File: src/rtl/balance_readout.sv
// Snapshots one player's 8-bit balance from the RAM word and shows it as three BCD digits plus the player index.
// Latency: 9 cycles from trigger to done (1 cycle for an out-of-range player). Outputs hold between done pulses.
// Backpressure: none; triggers arriving mid-conversion collapse into a single pending re-run.
module balance_readout #(
    parameter int NUM_PLAYERS   = 6,
    parameter bit BLANK_LEADING = 1'b1
) (
    input  logic        clock,
    input  logic        resetn,
    input  logic [47:0] memory_values,
    input  logic        load_memory,
    input  logic [2:0]  player_sel,
    output logic [6:0]  hex_ones,
    output logic [6:0]  hex_tens,
    output logic [6:0]  hex_hund,
    output logic [6:0]  hex_player,
    output logic        busy,
    output logic        done,
    output logic        invalid
);

    typedef enum logic [1:0] {IDLE, CONVERT, PUBLISH} state_t;

    localparam logic [3:0] NP = 4'(NUM_PLAYERS);

    state_t      state;
    logic [2:0]  sel_q;
    logic [2:0]  sel_lat;
    logic [7:0]  bal;
    logic [11:0] bcd;
    logic [2:0]  count;
    logic        pending;
    logic        inv_path;

    logic        trigger;
    logic        sel_ok;
    logic        start;
    logic [63:0] mem_ext;
    logic [7:0]  slot_val;
    logic [11:0] adj;
    logic [19:0] shifted;
    logic [3:0]  d_hund, d_tens, d_ones;
    logic        blank_h, blank_t;

    function automatic logic [6:0] seg7(input logic [3:0] d);
        case (d)
            4'd0:    seg7 = 7'h40;
            4'd1:    seg7 = 7'h79;
            4'd2:    seg7 = 7'h24;
            4'd3:    seg7 = 7'h30;
            4'd4:    seg7 = 7'h19;
            4'd5:    seg7 = 7'h12;
            4'd6:    seg7 = 7'h02;
            4'd7:    seg7 = 7'h78;
            4'd8:    seg7 = 7'h00;
            4'd9:    seg7 = 7'h10;
            default: seg7 = 7'h7F;
        endcase
    endfunction

    assign trigger  = load_memory | (player_sel != sel_q);
    assign sel_ok   = {1'b0, player_sel} < NP;
    assign start    = ((state == IDLE) && trigger) || ((state == PUBLISH) && (pending || trigger));
    // Zero-extended so the slot index never runs off the end of the 48-bit word.
    assign mem_ext  = {16'h0000, memory_values};
    assign slot_val = mem_ext[{player_sel, 3'b000} +: 8];

    always_comb begin
        adj = bcd;
        for (int i = 0; i < 3; i++) begin
            if (adj[4*i +: 4] >= 4'd5)
                adj[4*i +: 4] = adj[4*i +: 4] + 4'd3;
        end
        shifted = {adj, bal} << 1;
    end

    assign d_hund  = bcd[11:8];
    assign d_tens  = bcd[7:4];
    assign d_ones  = bcd[3:0];
    assign blank_h = BLANK_LEADING && (d_hund == 4'd0);
    assign blank_t = blank_h && (d_tens == 4'd0);

    always_ff @(posedge clock or negedge resetn) begin
        if (!resetn) begin
            state      <= IDLE;
            sel_q      <= 3'd0;
            sel_lat    <= 3'd0;
            bal        <= 8'd0;
            bcd        <= 12'd0;
            count      <= 3'd0;
            pending    <= 1'b0;
            inv_path   <= 1'b0;
            busy       <= 1'b0;
            done       <= 1'b0;
            invalid    <= 1'b0;
            hex_ones   <= 7'h7F;
            hex_tens   <= 7'h7F;
            hex_hund   <= 7'h7F;
            hex_player <= 7'h7F;
        end else begin
            sel_q <= player_sel;
            done  <= 1'b0;
            case (state)
                CONVERT: begin
                    if (trigger)
                        pending <= 1'b1;
                    bcd   <= shifted[19:8];
                    bal   <= shifted[7:0];
                    count <= count + 3'd1;
                    if (count == 3'd7)
                        state <= PUBLISH;
                end
                PUBLISH: begin
                    done    <= 1'b1;
                    busy    <= 1'b0;
                    pending <= 1'b0;
                    state   <= IDLE;
                    if (inv_path) begin
                        invalid    <= 1'b1;
                        hex_ones   <= 7'h3F;
                        hex_tens   <= 7'h3F;
                        hex_hund   <= 7'h3F;
                        hex_player <= 7'h3F;
                    end else begin
                        invalid    <= 1'b0;
                        hex_ones   <= seg7(d_ones);
                        hex_tens   <= blank_t ? 7'h7F : seg7(d_tens);
                        hex_hund   <= blank_h ? 7'h7F : seg7(d_hund);
                        hex_player <= seg7({1'b0, sel_lat});
                    end
                end
                default: ;
            endcase
            // A start overrides the idle return above, including a re-run out of PUBLISH.
            if (start) begin
                sel_lat <= player_sel;
                if (sel_ok) begin
                    bal      <= slot_val;
                    bcd      <= 12'd0;
                    count    <= 3'd0;
                    busy     <= 1'b1;
                    inv_path <= 1'b0;
                    state    <= CONVERT;
                end else begin
                    inv_path <= 1'b1;
                    state    <= PUBLISH;
                end
            end
        end
    end

endmodule
File: config.mk
export PLATFORM = ihp-sg13g2
export DESIGN_NAME = balance_readout
export DESIGN_NICKNAME = d
export VERILOG_FILES = /design/src/rtl/balance_readout.sv
export SDC_FILE = /design/constraint.sdc
export NUM_CORES = 1
export LEC_CHECK = 0
export BUFFER_PORTS_ARGS = -buffer_cell sg13g2_buf_1
export CORE_ASPECT_RATIO = 1.1
export CORE_MARGIN = 20
export CORE_UTILIZATION = 40
export CTS_CLUSTER_DIAMETER = 40
export DETAILED_ROUTE_END_ITERATION = 8
export PLACE_DENSITY = 0.58
export SETUP_SLACK_MARGIN = 0.05
export SLEW_MARGIN = 20
export SYNTH_ARGS = -nofsm -noshare
export SYNTH_HDL_FRONTEND = slang
export SYNTH_SLANG_ARGS = --single-unit
File: constraint.sdc
create_clock -name clock -period 2.2 [get_ports clock]
set_input_delay 0.44 -clock clock [delete_from_list [all_inputs] [get_ports clock]]
set_output_delay 0.44 -clock clock [all_outputs]
set_load 0.01 [all_outputs]
; ---- Word level (Yosys, flattened, before mapping)
; Memory sizes are Yosys's and may differ from the RTL's.
; Index checks and enable logic that the tools add are counted.
[word_totals]
regBits = 64
latchBits = 0
mem_bits_rw = 0
rom_bits = 392
inputBits = 54
output_inout_bits = 31
word_cells = 77
memories = 4
[classes]
add_sub_neg = 4
multipliers = 0
div = 0
order_cmp = 4
n_eq_ne = 6
shift = 1
n_mux = 30
n_bitwise = 1
reduce_logical = 12
[mem_list]
columns = memory, words, width, read_ports, rd_clocked_by_memory_dff, write_ports, line
row1 = (name not given), 16, 7, 1, 0, 0, 46  ; case (d)
row2 = (name not given), 16, 7, 1, 0, 0, 46
row3 = (name not given), 16, 7, 1, 0, 0, 46
row4 = (name not given), 8, 7, 1, 0, 0, 46
[op_table]
columns = operator, n
row1 = $shiftx 64x7->8, 1
row2 = $mux 7, 6
row3 = $mux 12, 3
row4 = $mux 8, 3
row5 = $ge 4x3->1 const B, 3
row6 = $mux 3, 4
row7 = $add 4x2->4 const B, 2
row8 = $logic_not 4->1, 2
row9 = $mux 4, 2
row10 = $mux 1, 7
row11 = $mux 2, 3
row12 = $pmux 2 s2, 1
row13 = $reduce_and 2->1, 2
row14 = $add 3x1->3 const B, 1
row15 = $add 3x2->3 const B, 1
row16 = $eq 3x3->1 const B, 1
row17 = $logic_and 1x1->1, 3
row18 = $lt 3x3->1 const B, 1
row19 = $ne 3x3->1, 1
row20 = $ne 3x3->1 const B, 1
row21 = $reduce_bool 3->1, 1
row22 = $eq 2x1->1 const B, 1
row23 = $eq 2x2->1 const B, 1
row24 = $logic_not 2->1, 1
row25 = 5 further kinds, 6

; ---- Logic depth before layout (Yosys ltp)
; Gate-level depths: netlist (run 1).
[depth]
depth_word = 7
depth_mapped = 7

; ---- Worst setup path after synthesis (run 1)
; OpenSTA, ideal clock, no wires.
[synth_path]
path_type = input-to-reg
from = in player_sel[0]
to = reg sel_lat[2]
setup_time_ns = 0.122
arrival_ns = 1.222
required_time_ns = 2.078
path_slack_ns = 0.856
path_stages = 7
cell_sequence = buf_8 -> xor2_1 -> nor4_2 -> or2_1 -> buf_2 -> buf_8 -> mux2_1
[synth_between]
elab_chain_cells = 5
elab_cells_between_ends = 6
classes_between = eq/ne (1) / bitwise (1) / reduce/logical (4)
[synth_rtl]
columns = element, line
row1 = "start, declared", 12  ; input logic [2:0] player_sel,
row2 = $ne 3x3->1 (*), 61  ; assign trigger = load_memory | (player_sel != sel_q);
row3 = $or 1x1->1 (*), 61
row4 = $logic_or 1x1->1, 63  ; assign start = ((state == IDLE) && trigger) || ((state == PUBLISH) && (pending || trigger));
row5 = $logic_and 1x1->1, 63
row6 = $logic_or 1x1->1 (*), 63
row7 = "end signal, assigned", 136  ; sel_lat <= player_sel;
row8 = "end, declared", 28  ; logic [2:0] sel_lat;
; Every way passes the cells marked *; elsewhere a longest branch is shown, timed or not.
; A chain may end at the register's enable or synchronous reset.

; ---- Worst setup path after layout (run 1)
[layout_path]
from = reg state[0]
to = reg bcd[5]
[layout_between]
elab_chain_cells = 4
elab_cells_between_ends = 9
classes_between = eq/ne (2) / mux (3) / reduce/logical (4)
[layout_rtl]
columns = element, line
row1 = "start, declared", 26  ; state_t state;
row2 = "start signal, assigned", 85  ; state <= IDLE;
row3 = "start signal, assigned", 111  ; state <= PUBLISH;
row4 = "start signal, assigned", 117  ; state <= IDLE;
row5 = "$eq 2x1->1, or another cell as far along", 103  ; case (state)
row6 = $mux 12 or $logic_and 1x1->1 (tied branches), "103, 63"
row7 = $mux 12 or $logic_or 1x1->1 (tied branches), "137, 63"
row8 = $mux 12 (*), 135  ; if (start) begin
row9 = "end signal, assigned", 107  ; bcd <= shifted[19:8];
row10 = "end, declared", 30  ; logic [11:0] bcd;
; Marks and branches as above.

==> reports/results.ini, run 1 <==
[outcome]
status = complete, but fails checks
failed_checks = fanout limit

[sta]
holdWs_ns = 0.249
finalHoldViolCount = 0
skew_ns = 0.00487
worstMarginPinSlew_ns = 0.283
fin_crit_ns = 1.25
drv_fanout = 1
relSlewSlack_pct = 88.7
max_freq_mhz = 798
rsz0062_at_grt = no
setup_viol = 0
drv_slew = 0
fin_crit_sh_pct = 56.9
setup_tns_ns = 0

[cts]
tritoncts.num_buffers = 17
cts_tree = built
clockRootBuffer = buf_4
cts_setup_buffers = 0
postCtsHoldBufs = 0
insertion_delay_ns = 0.33
cts_resized = 0
clockBufferDepth = 2
h-tree-depth = 4
clk_pin_slew_ns = 0.03
clock-sinks = 64

[die]
dieArea_um2 = 29700
pin_count = 85
fp.dieH_um = 179
start_util_pct = 42.0
chipWidth_um = 166
core-area_um2 = 16600
tap_cells = 0
rows = 35

[setup_path]
path_class = flip-flop to flip-flop
path_max_fanout = 8
critPathRequiredTime_ns = 2.41
start_kind = flip-flop
critPathCaptureType = flip-flop
cp.arrival_ns = 1.46

[yosys]
synth_cells = 480
yosys.area.top_type = dfrbpq_1
synth.net_count = 534
synthTopCellsByCount = o21ai_1 (67), dfrbpq_1 (64), nand2_1 (50)
synth_ff_type = dfrbpq_1
synth_cell_types = 31
synth.top_cells.by_area = dfrbpq_1 (45%), o21ai_1 (8.7%), a21oi_1 (6.1%)
syn_area_um2 = 6990
synth_seq_area_share_pct = 44.9
synth_top_area_share_pct = 44.9
synthMostInstantiatedCell = o21ai_1
syn_area_per_cell_um2 = 14.6
ys_seq_elements = 64
yosysWarningCount = 1

[placed_design]
portBuffers = 84
dp_hpwl_um = 10500
place_area_um2 = 7520
globalplace.congestion = 0.601

[drt]
wl_metal3_um = 6400
drt-metal2-wl_um = 6520
routed-via-count = 3458
dr_wl_metal4_um = 285
first_pass_iters = 4
wire_per_inst_um = 22.6
drtAntennaViolNets = 0
totalWireLength_um = 13200
drtIter0Drc = 112
drcViolationCount = 0
viasPerCell = 5.90

[power_and_ir_drop]
peakVddDrop_mv = 8.22
total_leakage_power_nw = 578
powerDensity_nw_per_um2 = 639
power_mw = 5.06

[grt]
grt_pass1_wl_um = 21100
grt_pass1_vias = 3544
globalRouteOverflowTotal = 0
grt_usage_pct = 6.19
grt_max_degree = 17
antenna_found_initial = 0

[layout]
drive_gt1_share_pct = 3.41
multi_input_area_um2 = 3180
seqCellArea_um2 = 3140
antennaDiodeCount = 0
post-route-util_pct = 47.6
fin_nets = 642
syn2layout_area_growth_pct = 13.2
fill_cells = 1024
postLayoutCellArea_um2 = 7910

[worst_hold_path]
hold_path.class = primary input to flip-flop

[run]
cap_violations = 0

## state kept, by name (all words and copies together) (netlist names)
signal / count
busy: 1
invalid: 1
hex_player: 7
count: 3
state: 2
sel_lat: 3
hex_hund: 7
hex_ones: 7
inv_path: 1
hex_tens: 7
bal: 8
pending: 1
bcd: 12
sel_q: 3
done: 1
## area by class of cell
type	count	share of cell area, %
Multi-Input combinational cell	328	40.2
Sequential cell	64	39.6
Timing Repair Buffer	133	12.2
Clock buffer	17	4.95
Inverter	44	3.05
## layer usage
layer / vias up / part of all wire [%] / GRT usage [%]
Metal1: 1862 / - / -
Metal5: - / 0.15 / 0
Metal4: 5 / 2.2 / 0.0781
Metal3: 55 / 48 / 10.6
Metal2: 1536 / 49 / 14.6
## cells by family after synthesis
group	Yosys count	synth area share (%)
AOI/OAI and AO/OA	135	18.5
xor gates and xnor gates	14	2.91
buffers and inverters	88	9.63
DFF	64	44.9
muxes	14	3.63
and+or+nand+nor	165	20.5
## critical path, stage by stage (launching register included)
cell and delay, ns:
dfrbpq_1 0.26, nor2b_1 0.20, buf_1 0.21, buf_1 0.21, nand3b_1 0.12, o21ai_1 0.07
nor3_1 0.06
## placed cells by master (no fill, tap or decap), types with 13 or more instances in the layout
cell type    n
buf_1      133
o21ai_1     67
dfrbpq_1    64
nand2_1     50
a21oi_1     47
inv_1       43
nand2b_1    32
nor2_1      25
buf_8       16
mux2_1      14
nor3_1      13
## power breakdown
group / switching, mW / total, mW / internal, mW
combinational: 0.948 / 1.69 / 0.737
clock: 0.313 / 0.861 / 0.547
sequential: 0.227 / 2.51 / 2.29
total: 1.49 / 5.06 / 3.57
## stage by stage
stage / worst slack [ns] / std cells
2_1_floorplan: 0.856 / 480
3_3_place_gp: 0.685 / 569
3_5_place_dp: 0.645 / 569
4_1_cts: 0.902 / 586
5_1_grt: 0.766 / 586
6_report: 0.947 / 586
## path summary, 6_finish.rpt
kind                          startpoint           to  slack (ns)  depth (start not counted)
hold reg to reg              hex_tens[2]  hex_tens[2]        0.28                          2
setup / recovery                state[0]       bcd[5]        0.95                          6
min in group asynchronous         resetn       bal[5]        0.43                          1
hold / removal             player_sel[0]     sel_q[0]        0.25                          1
max in group asynchronous         resetn  hex_ones[5]        1.18                          4
setup reg to reg                state[0]       bcd[5]        0.95                          6
(Power assumes the default switching activity.)
==> run 2, diff against run 1 <==
Clock period 2.2 ns to 1.2 ns, I/O delays scaled along.
==> reports/results.ini, run 2 (same netlist as run 1, synthesis figures left out) <==
[outcome]
status = complete, but fails checks
failed_checks = fanout limit

[placed_design]
portBuffers = 84  ; unchanged
dp_hpwl_um = 10700  ; +1.6%
numPlacedInstances = 592  ; +4.0%
globalplace.congestion = 0.597  ; -0.63%

[power_and_ir_drop]
powerDensity_nw_per_um2 = 1150  ; +81%
peakVddDrop_mv = 20.5  ; +150%
total_leakage_power_nw = 565  ; -2.3%

[die]
tap_cells = 0  ; unchanged
rows = 35  ; unchanged
pin_count = 85  ; unchanged
start_util_pct = 42.0  ; unchanged
fp.dieH_um = 179  ; unchanged
chipWidth_um = 166  ; unchanged
dieArea_um2 = 29700  ; unchanged
core-area_um2 = 16600  ; unchanged

[layout]
final_common_cell = buf_1
largestRegisters = bcd x12, bal x8
syn2layout_area_growth_pct = 17.3
largest_reg_flops = 12  ; unchanged
fin_nets = 666  ; +3.7%
antennaDiodeCount = 0  ; unchanged
instances_no_fill = 610  ; +4.1%
top_register = bcd
final_cell_mix = buf_1 (136), o21ai_1 (67), dfrbpq_1 (64)
drive_gt1_share_pct = 7.05  ; +3.6 points

[drt]
viasPerCell = 5.73  ; -2.9%
routed-via-count = 3494  ; +1.0%
drcViolationCount = 0  ; unchanged
totalWireLength_um = 13300  ; +0.30%
dr_wl_metal4_um = 217  ; -24%
drt-metal2-wl_um = 6660  ; +2.1%
wl_metal3_um = 6390  ; -0.16%
drtIter0Drc = 128  ; +14%
first_pass_iters = 4  ; unchanged
wire_per_inst_um = 21.8  ; -3.6%
drtAntennaViolNets = 0  ; unchanged

[sta]
relSlewSlack_pct = 90.5  ; +1.7 points
drv_fanout = 1  ; unchanged
rsz0062_at_grt = no
setup_tns_ns = 0  ; unchanged
finalHoldViolCount = 0  ; unchanged
skew_ns = 0.00832  ; +0.00345 ns
max_freq_mhz = 970  ; +22%
drv_slew = 0  ; unchanged
fin_crit_sh_pct = 85.9  ; +29 points
worstMarginPinSlew_ns = 0.239  ; -0.0433 ns
setup_viol = 0  ; unchanged
fin_crit_ns = 1.03  ; -0.222 ns

[cts]
clockRootBuffer = buf_4
clk_pin_slew_ns = 0.03  ; about the same
h-tree-depth = 4  ; unchanged
clockBufferDepth = 2  ; unchanged
cts_tree = built
tritoncts.num_buffers = 17  ; unchanged
postCtsHoldBufs = 0  ; unchanged
insertion_delay_ns = 0.34  ; about the same
clock-sinks = 64  ; unchanged

[setup_path]
reg2reg_slack_ns = 0.17  ; -0.78 ns
critPathCaptureType = flip-flop
start_kind = flip-flop
cp_num_buf_inv = 2  ; unchanged
path_class = flip-flop to flip-flop
cpPeakStageDelay_ns = 0.23  ; -0.03 ns
crit_path_top_delay_cell = dfrbpq_1
cp.arrival_ns = 1.24  ; -0.22 ns
critPathRequiredTime_ns = 1.41  ; -1.00 ns
crit_path_frequent_cell = o21ai_1
crit_chain = a21o_1 > nor4_2 > buf_1 > buf_2 > o21ai_1 > o21ai_1
path_max_fanout = 8  ; unchanged
path_delay_family = compound AO/OA/AOI/OAI gates

[grt]
grt_pass1_vias = 3613  ; +1.9%
grt_max_degree = 17  ; unchanged
grt_pass1_wl_um = 21300  ; +0.75%
globalRouteOverflowTotal = 0  ; unchanged
antenna_found_initial = 0  ; unchanged
grt_usage_pct = 6.20  ; +0.017 points

[worst_hold_path]
hold_path.class = primary input to flip-flop

[run]
cap_violations = 0  ; unchanged

-- run 2: cell count changes in the layout (fill, tap and decap cells not counted) --
cell and change:
buf_2 +15, or2_1 -1, buf_1 +3, or2_2 +1, buf_8 +4, nor2_1 -1, nor2_2 +1, buf_4 +2
-- run 2: timing repair --
item | in CTS | in global routing
setup buffers | 0 | 1
gates resized for setup | 0 | 4
endpoints found under the setup margin | 0 | 15
-- run 2: final timing paths --
path | to | depth (start not counted) | startpoint
worst max-delay path | bal[3] | 6 | state[1]
min in group asynchronous | busy | 2 | resetn
worst min-delay path | sel_q[0] | 2 | player_sel[0]
max in group asynchronous | bcd[2] | 3 | resetn
worst max register to register | bal[3] | 6 | state[1]
worst min register to register | hex_tens[4] | 2 | hex_tens[4]
-- run 2: area by class of cell --
cell class	count	area [um^2]
clock buffer	17	392
fill	1011	8440
inverter	44	241
multi-input combinational	328	3190
sequential	64	3140
timing repair buffer	157	1250
-- run 2: stage by stage --
stage               setup slack, ns  total power [mW]  util [%]  area [um^2]  hold slack, ns
floorplan                    0.0556              7.00         -         6990           0.262
global placement           -0.00861              7.87      46.8         7790           0.273
detailed placement          -0.0235              7.93      46.8         7790           0.277
CTS                          0.0803              9.54      49.1         8180           0.114
global route                 0.0502              10.1      49.3         8200           0.101
finish                        0.169              9.47      49.3         8200           0.121
-- run 2: layer usage --
metal	global-route usage, %	vias up	share of wire (%)
Metal3	10.4	54	48
Metal1	-	1908	-
Metal2	14.9	1532	50
Metal5	0	-	0
Metal4	0.0469	0	1.6
-- run 2: report_power, final --
part	internal, mW	switching (mW)	total (mW)
registers	4.19	0.393	4.58
logic	1.50	1.81	3.31
clock network	1.00	0.576	1.58
==> run 3, diff against run 2 <==
Settings changed: CORE_MARGIN 20 to default.
Clock period 1.2 ns to 1.3 ns, I/O delays scaled along.
==> reports/results.ini, run 3 (same netlist as run 1, synthesis figures left out) <==
[outcome]
status = complete, but fails checks
failed_checks = fanout limit

[sta]
worstMarginPinSlew_ns = 0.256  ; +0.0163 ns
skew_ns = 0.00625  ; -0.00207 ns
max_freq_mhz = 893  ; -7.9%
drv_fanout = 1  ; unchanged
drv_slew = 0  ; unchanged
relSlewSlack_pct = 89.8  ; -0.65 points
fin_crit_sh_pct = 86.1  ; +0.19 points
rsz0062_at_grt = no
setup_ws_ns = 0.181  ; +0.0116 ns
finalHoldViolCount = 0  ; unchanged
fin_crit_ns = 1.12  ; +0.0884 ns
setup_viol = 0  ; unchanged
setup_tns_ns = 0  ; unchanged
holdWs_ns = 0.148  ; +0.0275 ns

[drt]
viasPerCell = 5.80  ; +1.3%
wl_metal3_um = 6050  ; -5.4%
drt-metal2-wl_um = 6750  ; +1.3%
totalWireLength_um = 12900  ; -2.5%
first_pass_iters = 4  ; unchanged
drtAntennaViolNets = 0  ; unchanged
drcViolationCount = 0  ; unchanged
wire_per_inst_um = 21.5  ; -1.0%
drtIter0Drc = 132  ; +3.1%
dr_wl_metal4_um = 141  ; -35%
routed-via-count = 3487  ; -0.20%

[layout]
largestRegisters = bcd x12, bal x8
largest_reg_flops = 12  ; unchanged
multi_input_area_um2 = 3180  ; -0.17%
drive_gt1_share_pct = 5.16  ; -1.9 points
final_cell_mix = buf_1 (137), o21ai_1 (67), dfrbpq_1 (64)
fill_cells = 1062  ; +5.0%
seqCellArea_um2 = 3140  ; unchanged
fin_nets = 657  ; -1.4%
top_register = bcd
syn2layout_area_growth_pct = 15.7
postLayoutCellArea_um2 = 8080  ; -1.4%
antennaDiodeCount = 0  ; unchanged
instances_no_fill = 601  ; -1.5%
final_common_cell = buf_1

[cts]
insertion_delay_ns = 0.34  ; about the same
tritoncts.num_buffers = 17  ; unchanged
clk_pin_slew_ns = 0.03  ; about the same
cts_tree = built
clockRootBuffer = buf_4
clock-sinks = 64  ; unchanged
h-tree-depth = 4  ; unchanged
clockBufferDepth = 2  ; unchanged

[worst_hold_path]
hold_path.class = primary input to flip-flop

[die]
rows = 36  ; +2.9%
dieArea_um2 = 28000  ; -5.7%
chipWidth_um = 161  ; -3.0%
pin_count = 85  ; unchanged
core-area_um2 = 17100  ; +2.9%
fp.dieH_um = 174  ; -2.8%
start_util_pct = 40.8  ; -1.2 points
tap_cells = 0  ; unchanged

[placed_design]
numPlacedInstances = 583  ; -1.5%
place_area_um2 = 7680  ; -1.4%
place_ws_ns = 0.0740  ; +0.0975 ns
globalplace.congestion = 0.573  ; -4.1%
dp_hpwl_um = 10300  ; -3.2%
portBuffers = 84  ; unchanged

[setup_path]
start_kind = flip-flop
crit_path_frequent_cell = buf_1
critPathCaptureType = flip-flop
crit_path_top_delay_cell = dfrbpq_1
cp_num_buf_inv = 2  ; unchanged
startpoint = state[0]
reg2reg_slack_ns = 0.18  ; about the same
endpoint = bcd[5]
path_depth = 6  ; unchanged
cp.arrival_ns = 1.34  ; +0.10 ns
r2r_end = bcd[5]
r2r_cells = 6  ; unchanged
crit_chain = nor2b_1 > buf_1 > buf_1 > nand3b_1 > o21ai_1 > nor3_1
path_delay_family = buffers and inverters
path_class = flip-flop to flip-flop
critPathRequiredTime_ns = 1.52  ; +0.11 ns
path_max_fanout = 8  ; unchanged
r2r-start = state[0]
cpPeakStageDelay_ns = 0.25  ; +0.02 ns

[grt]
grt_usage_pct = 6.44  ; +0.23 points
grt_max_degree = 17  ; unchanged
metal2_usage_pct = 15.7  ; +0.84 points
grt_pass1_wl_um = 21000  ; -1.2%
use_metal3_pct = 10.6  ; +0.12 points
grt_pass1_vias = 3558  ; -1.5%
antenna_found_initial = 0  ; unchanged
globalRouteOverflowTotal = 0  ; unchanged
busiest_layer = Metal2
use_metal4_pct = 0  ; -0.047 points

[power_and_ir_drop]
peakVddDrop_mv = 12.7  ; -38%
powerDensity_nw_per_um2 = 1060  ; -7.8%
total_leakage_power_nw = 598  ; +5.8%

[run]
cap_violations = 0  ; unchanged

run 3: cell types whose count changed in the layout (fill, tap and decap cells not counted):
cell / previous run / this run
or2_1: 4 / 5
buf_8: 20 / 18
or2_2: 1 / 0
nor2_2: 2 / 1
nor2_1: 24 / 25
buf_1: 136 / 137
buf_2: 15 / 7
run 3: worst reg2reg max path, stage by stage (launching register included):
cell      delay, ns
dfrbpq_1       0.25
nor2b_1        0.14
buf_1          0.17
buf_1          0.19
nand3b_1       0.13
o21ai_1        0.07
nor3_1         0.05
run 3: repair_timing:
item	4_1_cts	5_1_grt
gates resized for setup	0	0
setup buffers	0	1
setup endpoints to repair	0	5
hold buffers	0	0
run 3: where the power goes:
part | internal, mW | switching [mW]
clock network | 0.926 | 0.525
logic | 1.30 | 1.59
registers | 3.87 | 0.398
total | 6.09 | 2.51
run 3: per-layer routing:
| layer | vias up | share of wire, % |
|---|---|---|
| Metal4 | 0 | 1.1 |
| Metal2 | 1551 | 52 |
| Metal3 | 38 | 47 |
| Metal5 | - | 0 |
| Metal1 | 1898 | - |
run 3: worst min path at each step:
stage | start | end | cells after the start
global route | player_sel[2] | sel_q[2] | 2
floorplan | hex_tens[4] | hex_tens[4] | 2
detailed placement | hex_ones[0] | hex_ones[0] | 2
CTS | player_sel[2] | sel_q[2] | 2
finish | player_sel[2] | sel_q[2] | 2
global placement | hex_tens[3] | hex_tens[3] | 2
run 3: layout make-up:
class,instances,area share (%)
repair buffers,148,14.0
inverters,44,2.99
multi-input cells,328,39.3
clock buffers,17,4.85
flip-flops and latches,64,38.8
run 3: stage by stage:
stage / power, mW / utilization [%]
finish: 8.61 / 47.2
global route: 9.21 / 47.2
CTS: 8.68 / 47.1
detailed placement: 7.19 / 44.9
global placement: 7.15 / 44.9
floorplan: 6.46 / -
